$ cat src/rtl/dtb_pkg.sv
// Shared types and sizing for the trace buffer arbiter slice.
package dtb_pkg;
    localparam int TRB_DEPTH = 16;
    localparam int TRB_WIDTH = 32;
    localparam int PW        = $clog2(TRB_DEPTH);

    typedef logic [TRB_WIDTH-1:0] trb_word_t;

    typedef enum logic [1:0] {
        ARB_IDLE  = 2'd0,
        ARB_RUN   = 2'd1,
        ARB_DRAIN = 2'd2,
        ARB_FLUSH = 2'd3
    } arbiter_state_t;

    typedef struct packed {
        arbiter_state_t state;
        logic [PW:0]    fill;
        logic           full;
        logic           empty;
        logic           overflow;
        logic           underflow;
    } status_t;

    function automatic status_t pack_status(
        input arbiter_state_t state,
        input logic [PW:0]    fill,
        input logic           full,
        input logic           empty,
        input logic           overflow,
        input logic           underflow
    );
        status_t s;
        s.state     = state;
        s.fill      = fill;
        s.full      = full;
        s.empty     = empty;
        s.overflow  = overflow;
        s.underflow = underflow;
        return s;
    endfunction
endpackage

$ cat src/rtl/trb_arbiter_if.sv
// Logger-facing control/status bundle of the trace buffer arbiter.
interface trb_arbiter_if;
    import dtb_pkg::*;

    logic           enable;
    logic           clear;
    logic           write;
    logic           read;
    logic           rw_turn;
    logic           write_allow;
    logic           read_allow;
    logic [PW:0]    fill;
    logic           full;
    logic           empty;
    logic           overflow;
    logic           underflow;
    arbiter_state_t state;

    modport master (
        output enable, clear, write, read,
        input  rw_turn, write_allow, read_allow, fill, full, empty,
               overflow, underflow, state
    );

    modport slave (
        input  enable, clear, write, read,
        output rw_turn, write_allow, read_allow, fill, full, empty,
               overflow, underflow, state
    );
endinterface

$ cat src/rtl/trb_fill_counter.sv
// Occupancy counter for the trace buffer; caller guarantees inc only when not full.
module trb_fill_counter
    import dtb_pkg::*;
(
    input  logic        clk,
    input  logic        rst_n,
    input  logic        inc,
    input  logic        dec,
    input  logic        clr,
    output logic [PW:0] count,
    output logic        full,
    output logic        empty
);
    localparam logic [PW:0] ONE   = (PW+1)'(1);
    localparam logic [PW:0] DEPTH = (PW+1)'(TRB_DEPTH);

    always_ff @(posedge clk or negedge rst_n) begin
        if (!rst_n) begin
            count <= '0;
        end else if (clr) begin
            count <= '0;
        end else if (inc && !dec) begin
            count <= count + ONE;
        end else if (dec && !inc) begin
            count <= count - ONE;
        end
    end

    assign full  = (count == DEPTH);
    assign empty = (count == '0);
endmodule

$ cat src/rtl/trb_arbiter.sv
// Trace buffer arbiter: sequences logger access to a single-port buffer.
//   state | meaning
//   IDLE  | tracing off, no access, port turn on write
//   RUN   | tracing on, port turn alternates write/read every cycle
//   DRAIN | tracing off, remaining words read out, writes blocked
//   FLUSH | one-cycle discard of buffer contents and error flags
module trb_arbiter
    import dtb_pkg::*;
(
    input  logic          clk,
    input  logic          rst_n,
    trb_arbiter_if.slave  bus
);
    localparam logic [1:0] S_IDLE  = 2'd0;
    localparam logic [1:0] S_RUN   = 2'd1;
    localparam logic [1:0] S_DRAIN = 2'd2;
    localparam logic [1:0] S_FLUSH = 2'd3;

    logic [1:0]  state_q, state_d;
    logic        rw_turn_q, rw_turn_d;
    logic        ovf_q, unf_q;
    logic [PW:0] fill;
    logic        full, empty;
    logic        in_run, in_active;
    logic        write_allow, read_allow;
    logic        wr_acc, rd_acc;
    logic        wr_err, rd_err;

    assign in_run      = (state_q == S_RUN);
    assign in_active   = in_run || (state_q == S_DRAIN);
    assign write_allow = in_run && !full;
    assign read_allow  = in_active && !empty;

    assign wr_acc = bus.write && write_allow;
    assign rd_acc = bus.read && read_allow;
    assign wr_err = bus.write && !write_allow && in_run;
    assign rd_err = bus.read && !read_allow && in_active;

    always_comb begin
        state_d = state_q;
        if (bus.clear) begin
            state_d = S_FLUSH;
        end else begin
            case (state_q)
                S_IDLE:  if (bus.enable) state_d = S_RUN;
                S_RUN:   if (!bus.enable) state_d = empty ? S_IDLE : S_DRAIN;
                S_DRAIN: begin
                    if (bus.enable)  state_d = S_RUN;
                    else if (empty)  state_d = S_IDLE;
                end
                default: state_d = S_IDLE;
            endcase
        end
    end

    // Every fresh entry into RUN starts on a write turn.
    always_comb begin
        rw_turn_d = 1'b0;
        case (state_d)
            S_RUN:   rw_turn_d = in_run ? ~rw_turn_q : 1'b0;
            S_DRAIN: rw_turn_d = 1'b1;
            default: rw_turn_d = 1'b0;
        endcase
    end

    always_ff @(posedge clk or negedge rst_n) begin
        if (!rst_n) begin
            state_q   <= S_IDLE;
            rw_turn_q <= 1'b0;
        end else begin
            state_q   <= state_d;
            rw_turn_q <= rw_turn_d;
        end
    end

    always_ff @(posedge clk or negedge rst_n) begin
        if (!rst_n) begin
            ovf_q <= 1'b0;
            unf_q <= 1'b0;
        end else if (bus.clear) begin
            ovf_q <= 1'b0;
            unf_q <= 1'b0;
        end else begin
            if (wr_err) ovf_q <= 1'b1;
            if (rd_err) unf_q <= 1'b1;
        end
    end

    trb_fill_counter u_fill (
        .clk   (clk),
        .rst_n (rst_n),
        .inc   (wr_acc),
        .dec   (rd_acc),
        .clr   (bus.clear),
        .count (fill),
        .full  (full),
        .empty (empty)
    );

    assign bus.rw_turn     = rw_turn_q;
    assign bus.write_allow = write_allow;
    assign bus.read_allow  = read_allow;
    assign bus.fill        = fill;
    assign bus.full        = full;
    assign bus.empty       = empty;
    assign bus.overflow    = ovf_q;
    assign bus.underflow   = unf_q;
    assign bus.state       = arbiter_state_t'(state_q);
endmodule

$ cat src/flat_wrapper.sv
// flat-port wrapper written by rule: the top's interface ports become plain ports
module trb_arbiter_flat import dtb_pkg::*;
  (clk, rst_n, bus_enable, bus_clear, bus_write, bus_read, bus_rw_turn, bus_write_allow, bus_read_allow, bus_fill, bus_full, bus_empty, bus_overflow, bus_underflow, bus_state);
  trb_arbiter_if bus_i ();
  input  logic clk;
  input  logic rst_n;
  input wire logic [$bits(bus_i.enable)-1:0] bus_enable;
  input wire logic [$bits(bus_i.clear)-1:0] bus_clear;
  input wire logic [$bits(bus_i.write)-1:0] bus_write;
  input wire logic [$bits(bus_i.read)-1:0] bus_read;
  output wire logic [$bits(bus_i.rw_turn)-1:0] bus_rw_turn;
  output wire logic [$bits(bus_i.write_allow)-1:0] bus_write_allow;
  output wire logic [$bits(bus_i.read_allow)-1:0] bus_read_allow;
  output wire logic [$bits(bus_i.fill)-1:0] bus_fill;
  output wire logic [$bits(bus_i.full)-1:0] bus_full;
  output wire logic [$bits(bus_i.empty)-1:0] bus_empty;
  output wire logic [$bits(bus_i.overflow)-1:0] bus_overflow;
  output wire logic [$bits(bus_i.underflow)-1:0] bus_underflow;
  output wire logic [$bits(bus_i.state)-1:0] bus_state;
  assign bus_i.enable = bus_enable;
  assign bus_i.clear = bus_clear;
  assign bus_i.write = bus_write;
  assign bus_i.read = bus_read;
  assign bus_rw_turn = bus_i.rw_turn;
  assign bus_write_allow = bus_i.write_allow;
  assign bus_read_allow = bus_i.read_allow;
  assign bus_fill = bus_i.fill;
  assign bus_full = bus_i.full;
  assign bus_empty = bus_i.empty;
  assign bus_overflow = bus_i.overflow;
  assign bus_underflow = bus_i.underflow;
  assign bus_state = bus_i.state;
  trb_arbiter u_core (.clk(clk), .rst_n(rst_n), .bus(bus_i));
endmodule
$ cat config.mk
export PLATFORM = asap7
export DESIGN_NAME = trb_arbiter_flat
export DESIGN_NICKNAME = d
export VERILOG_FILES = /design/src/rtl/dtb_pkg.sv /design/src/rtl/trb_arbiter_if.sv /design/src/rtl/trb_fill_counter.sv /design/src/rtl/trb_arbiter.sv /design/src/flat_wrapper.sv
export SDC_FILE = /design/constraint.sdc
export NUM_CORES = 1
export LEC_CHECK = 0
export BUFFER_PORTS_ARGS = -buffer_cell BUFx2_ASAP7_75t_R
export CAP_MARGIN = 20
export CORE_MARGIN = 1
export CORE_UTILIZATION = 45
export CORNER = BC
export CTS_BUF_LIST = BUFx8_ASAP7_75t_R
export CTS_CLUSTER_SIZE = 20
export DETAILED_ROUTE_END_ITERATION = 8
export PLACE_DENSITY = 0.81
export SLEW_MARGIN = 20
export SYNTH_ARGS = -nofsm -noshare
export SYNTH_HDL_FRONTEND = slang
export SYNTH_SLANG_ARGS = --single-unit
$ cat constraint.sdc
# times in ps, capacitances in fF
create_clock -name clk -period 490 [get_ports clk]
set_clock_uncertainty 20 [all_clocks]
set_input_delay 49 -clock clk [delete_from_list [all_inputs] [get_ports clk]]
set_output_delay 49 -clock clk [all_outputs]
set_load 2 [all_outputs]
Yosys cells after proc, flatten, opt, wreduce, memory -nomap -nowiden

Index checks and enable logic that the tools add are counted.
Widths: inputs -> output; s select.

Register bits: 10
Output and inout bits: 14
Word-level logic and storage cells: 51

Add/sub/neg operators: 2
Equality and inequality tests: 5
Multiplexer cells: 16
Bitwise gates (word level): 1
Reduce and logical (&&, ||, !) cells: 22

Operators with widths:

| operator            | number |
|---|---|
| $mux 5              | 3 |
| $mux 2              | 6 |
| $logic_and 1x1->1   | 10 |
| $logic_not 1->1     | 6 |
| $pmux 2 s3          | 1 |
| $add 5x1->5 const B | 1 |
| $eq 5x5->1 const B  | 1 |
| $logic_not 5->1     | 1 |
| $mux 1              | 5 |
| $sub 5x1->5 const B | 1 |
| $eq 2x1->1 const B  | 2 |
| $eq 2x2->1 const B  | 2 |
| $reduce_bool 2->1   | 2 |
| $reduce_bool 3->1   | 1 |
| $logic_not 2->1     | 1 |
| $pmux 1 s2          | 1 |
| $logic_or 1x1->1    | 1 |
| $not 1->1           | 1 |

Longest topological paths before layout

Word-level depth: 9
Depth in mapped cells: 12
Depth with buffers taken out: 10

Cells and area by module

A second synthesis with hierarchy kept.

Cells, all modules: 72
Area total of the unflattened synthesis: 9.331 um^2

By module, submodules not included:

| module           | instances | cells an instance | area an instance (um^2) | sequential area each (um^2) |
|---|---|---|---|---|
| trb_fill_counter | 1         | 40                | 5.220                   | 1.895 |
| trb_arbiter      | 1         | 32                | 4.112                   | 1.895 |

Worst setup path before layout

No wires, ideal clock.

Path type: register to register
From: reg u_core.u_fill.count[1]
To: reg u_core.u_fill.count[3]
Data arrival time: 249.8 ps
Path slack: 205.5 ps
Cell stages (with the launch flop): 12
Buffers on the path: 1
Path through: DFFASRHQNx1 AND4x2 NAND2x2 OA211x2 BUFx6f MAJx2 FAx1 INVx1 AND4x1 AO21x1 XNOR2x1 AND2x2

Word-level cells in the longest chain between the ends: 8
Elaborated cells on any way between the ends: 18
Those cells by class: 2 x add/sub; 1 x eq/ne; 3 x mux; 12 x reduce/logical

Ends and longest elaborated chain:

| element                                                             | RTL line               | text |
|---|---|---|
| start: declaration                                                  | trb_fill_counter.sv:10 | `output logic [PW:0] count,` |
| start signal: assignment                                            | trb_fill_counter.sv:23 | `count <= count + ONE;` |
| start signal: assignment                                            | trb_fill_counter.sv:25 | `count <= count - ONE;` |
| parallel branches: the longest is 8 deep, another holds $sub 5x1->5 | --                     |  |

Several ways; the timed one is not identified. The select of a mux whose other input is x is not followed.
A chain may end at the register's enable or synchronous reset.

Final worst setup path

From: reg u_core.u_fill.count[0]
To: reg u_core.u_fill.count[3]

The elaborated chain is that of the path after synthesis.

==> impl_metrics.ini <==
[outcome]
status = finished clean

[critical_path]
worstSetupEndpoint = u_core.u_fill.count[3]
r2r-start = u_core.u_fill.count[0]
reg2regPathDepth = 10
startpoint = u_core.u_fill.count[0]
cp_cell_sequence = AND4x2, NAND2x2, OA211x2, MAJx2, FAx1, INVx1, AND4x1, AO21x1, XNOR2x1, AND2x2
cp_top_family = simple AND/OR/NAND/NOR gates
crit_required_ps = 488
cp-end-kind = flip-flop
worstReg2RegEnd = u_core.u_fill.count[3]
slowest_stage = DFFASRHQNx1
r2r_setup_slack_ps = 189
cp.depth = 10
cp_max_fo = 7
max_stage_delay_ps = 59
crit_arrival_ps = 299
start_kind = flip-flop
path_buf_inv = 1
worstSetupPathType = reg2reg

[floorplan]
ios = 20
rows = 17
start_util = 0.473
coreArea_um2 = 21.6
die-area_um2 = 45.7
chipWidth_um = 6.76
die_y_um = 6.76

[logic_synthesis]
synth_area_leader_cell = DFFASRHQNx1
avgSynthCellArea_um2 = 0.126
ys_async_sr_fraction = 1.00
synth_top_cell_area_share = 0.371
ys_top_cells_by_area = DFFASRHQNx1 (37%), INVx1 (8.1%), AO21x1 (5.1%), NOR2x1 (5.1%), AND3x1 (4.3%)
synth_commonest_cells = INVx1 (19), DFFASRHQNx1 (10), AO21x1 (6), NOR2x1 (6), AND3x1 (5)
synth-main-ff-cell = DFFASRHQNx1
yosysSeqAreaShare = 0.371
ys_seq_elements = 10
syn_area_um2 = 10.2
yosys_warnings = 1
synth.distinct_cells = 30
yosysMostFrequentCell = INVx1
syn_inst = 81

[routing]
antenna_left = 0
wl_um = 183
via_count = 739
drt_pass1_iterations = 4
route.m3.wl_um = 87
dr_wl_m4_um = 16
drt_iter0_markers = 36
drt-m2-wl_um = 70
via_per_inst = 5.17
wire_per_inst_um = 1.28
remaining_drc_errors = 0

[clocking]
cts_tree = built
htree_levels = 1
clk_path_buf_depth = 2
clk_pin_slew_ps = 8
insertion_delay_ps = 32
cts_root_buffer = BUFx8
cts_sinks = 10
cts_setup_buffers = 0
cts_made_buffers = 3

[global_routing]
grt_pass1_vias = 749
grtUsageTotal = 0.0555
grt_overflow_total = 0
grt_first_pass_wirelength_um = 310
grt_max_degree = 11

[timing]
slew_headroom = 0.829
worst_pin_slew_ps = 54.8
hold_violations = 0
rsz0062_at_grt = false
clock.fmax_mhz = 3320
setup_viol_count_final = 0
worst_slack_ps = 189
post-route-period-util = 0.614
tns_ps = 0
report.final.slew_viol_count = 0
min_period_ps = 301

[pwr]
max-vdd-ir-drop_uv = 4490
powerDensity_nw_per_um2 = 15200
total_power_w = 0.000199
power.leakage_nw = 6.90

[place]
port_buffers = 19
hpwl_um = 149
placed_cell_area_um2 = 12.5
preCtsSetupSlack_ps = 191
globalplace.congestion = 0.527

[layout]
layout.nets = 118
fin_area_um2 = 13.1
area_growth_pct = 28.6
utilization = 0.609
diodes = 0
drive_gt1_frac = 0.376

[flow_run]
drv_cap = 0

[min_path]
min_path_type = in2async
-- area by class of cell --
| class | count | area (um^2) |
|---|---|---|
| repair buffers | 20 | 1.46 |
| tie cells | 10 | 0.437 |
| fillers | 131 | 8.44 |
| well taps | 34 | 0.991 |
| inverters | 19 | 0.831 |
| flip-flops and latches | 10 | 3.79 |
| multi-input cells | 47 | 5.09 |
| clock buffers | 3 | 0.525 |
-- placed cells by master (no fill, tap or decap), drive strengths merged --
master / synthesis / layout
OR4: 2 / 2
AOI21: 1 / 1
NOR2: 6 / 6
AO21: 8 / 8
OR2: 1 / 1
AOI211: 1 / 1
AND2: 3 / 3
BUF: 4 / 23
INV: 19 / 19
AND4: 3 / 3
OR3: 4 / 4
OAI21: 2 / 2
AND3: 6 / 6
XNOR2: 4 / 4
MAJ: 1 / 1
TIEHI: 1 / 10
OA211: 1 / 1
OA21: 2 / 2
NAND2: 1 / 1
FA: 1 / 1
DFFASRHQN: 10 / 10
-- where the power goes --
| group | internal (W) | leakage (nW) | switching, W |
|---|---|---|---|
| logic | 0.0000560 | 5.37 | 0.0000561 |
| clock network | 0.0000276 | 0.457 | 0.0000110 |
| registers | 0.0000351 | 1.07 | 0.0000135 |
-- registers in the layout, summed over array words and instances (netlist names) --
name and flops:
u_core.bus.overflow 1, u_core.bus.rw_turn 1, u_core.bus.state 2, u_core.bus.underflow 1
u_core.u_fill.count 5
-- timing repair --
action,4_1_cts,5_1_grt
hold buffers,1,0
endpoints found under the setup margin,0,0
resized for setup,0,0
hold endpoints to repair,10,0
-- metal layers --
metal / vias to the layer above / track usage / part of all wire
M3: 37 / 0.110 / 0.48
M5: 0 / 0.0217 / 0.049
M6: 0 / 0 / 0
M2: 395 / 0.116 / 0.38
M4: 9 / 0.0241 / 0.087
M7: - / 0 / 0
M1: 298 / - / -
-- kinds of logic after synthesis --
kind of cell               share of synthesized area
and+or+nand+nor                                0.246
buffers and inverters                          0.126
AOI/OAI and AO/OA                              0.154
DFF                                            0.371
xor gates and xnor gates                      0.0657
adders and majority gates                     0.0329
other                                        0.00429
-- stage by stage --
| step | hold WS (ps) | instances |
|---|---|---|
| floorplan | 12.1 | 90 |
| global placement | 29.3 | 139 |
| detailed placement | 29.7 | 139 |
| CTS | 9.51 | 143 |
| global route | 10.2 | 143 |
| finish | 9.21 | 143 |
-- how the worst min path moves through the flow --
stage / start / end / slack [ps] / depth (start not counted)
5_1_grt: rst_n / u_core.u_fill.count[4] / 10 / 2
6_report: rst_n / u_core.u_fill.count[4] / 9 / 2
3_3_place_gp: u_core.bus.underflow / u_core.bus.underflow / 29 / 2
3_5_place_dp: u_core.bus.underflow / u_core.bus.underflow / 30 / 2
2_1_floorplan: rst_n / u_core.bus.overflow / 12 / 0
4_1_cts: rst_n / u_core.u_fill.count[4] / 10 / 2
Note: power is estimated with default switching activity, not from simulation.
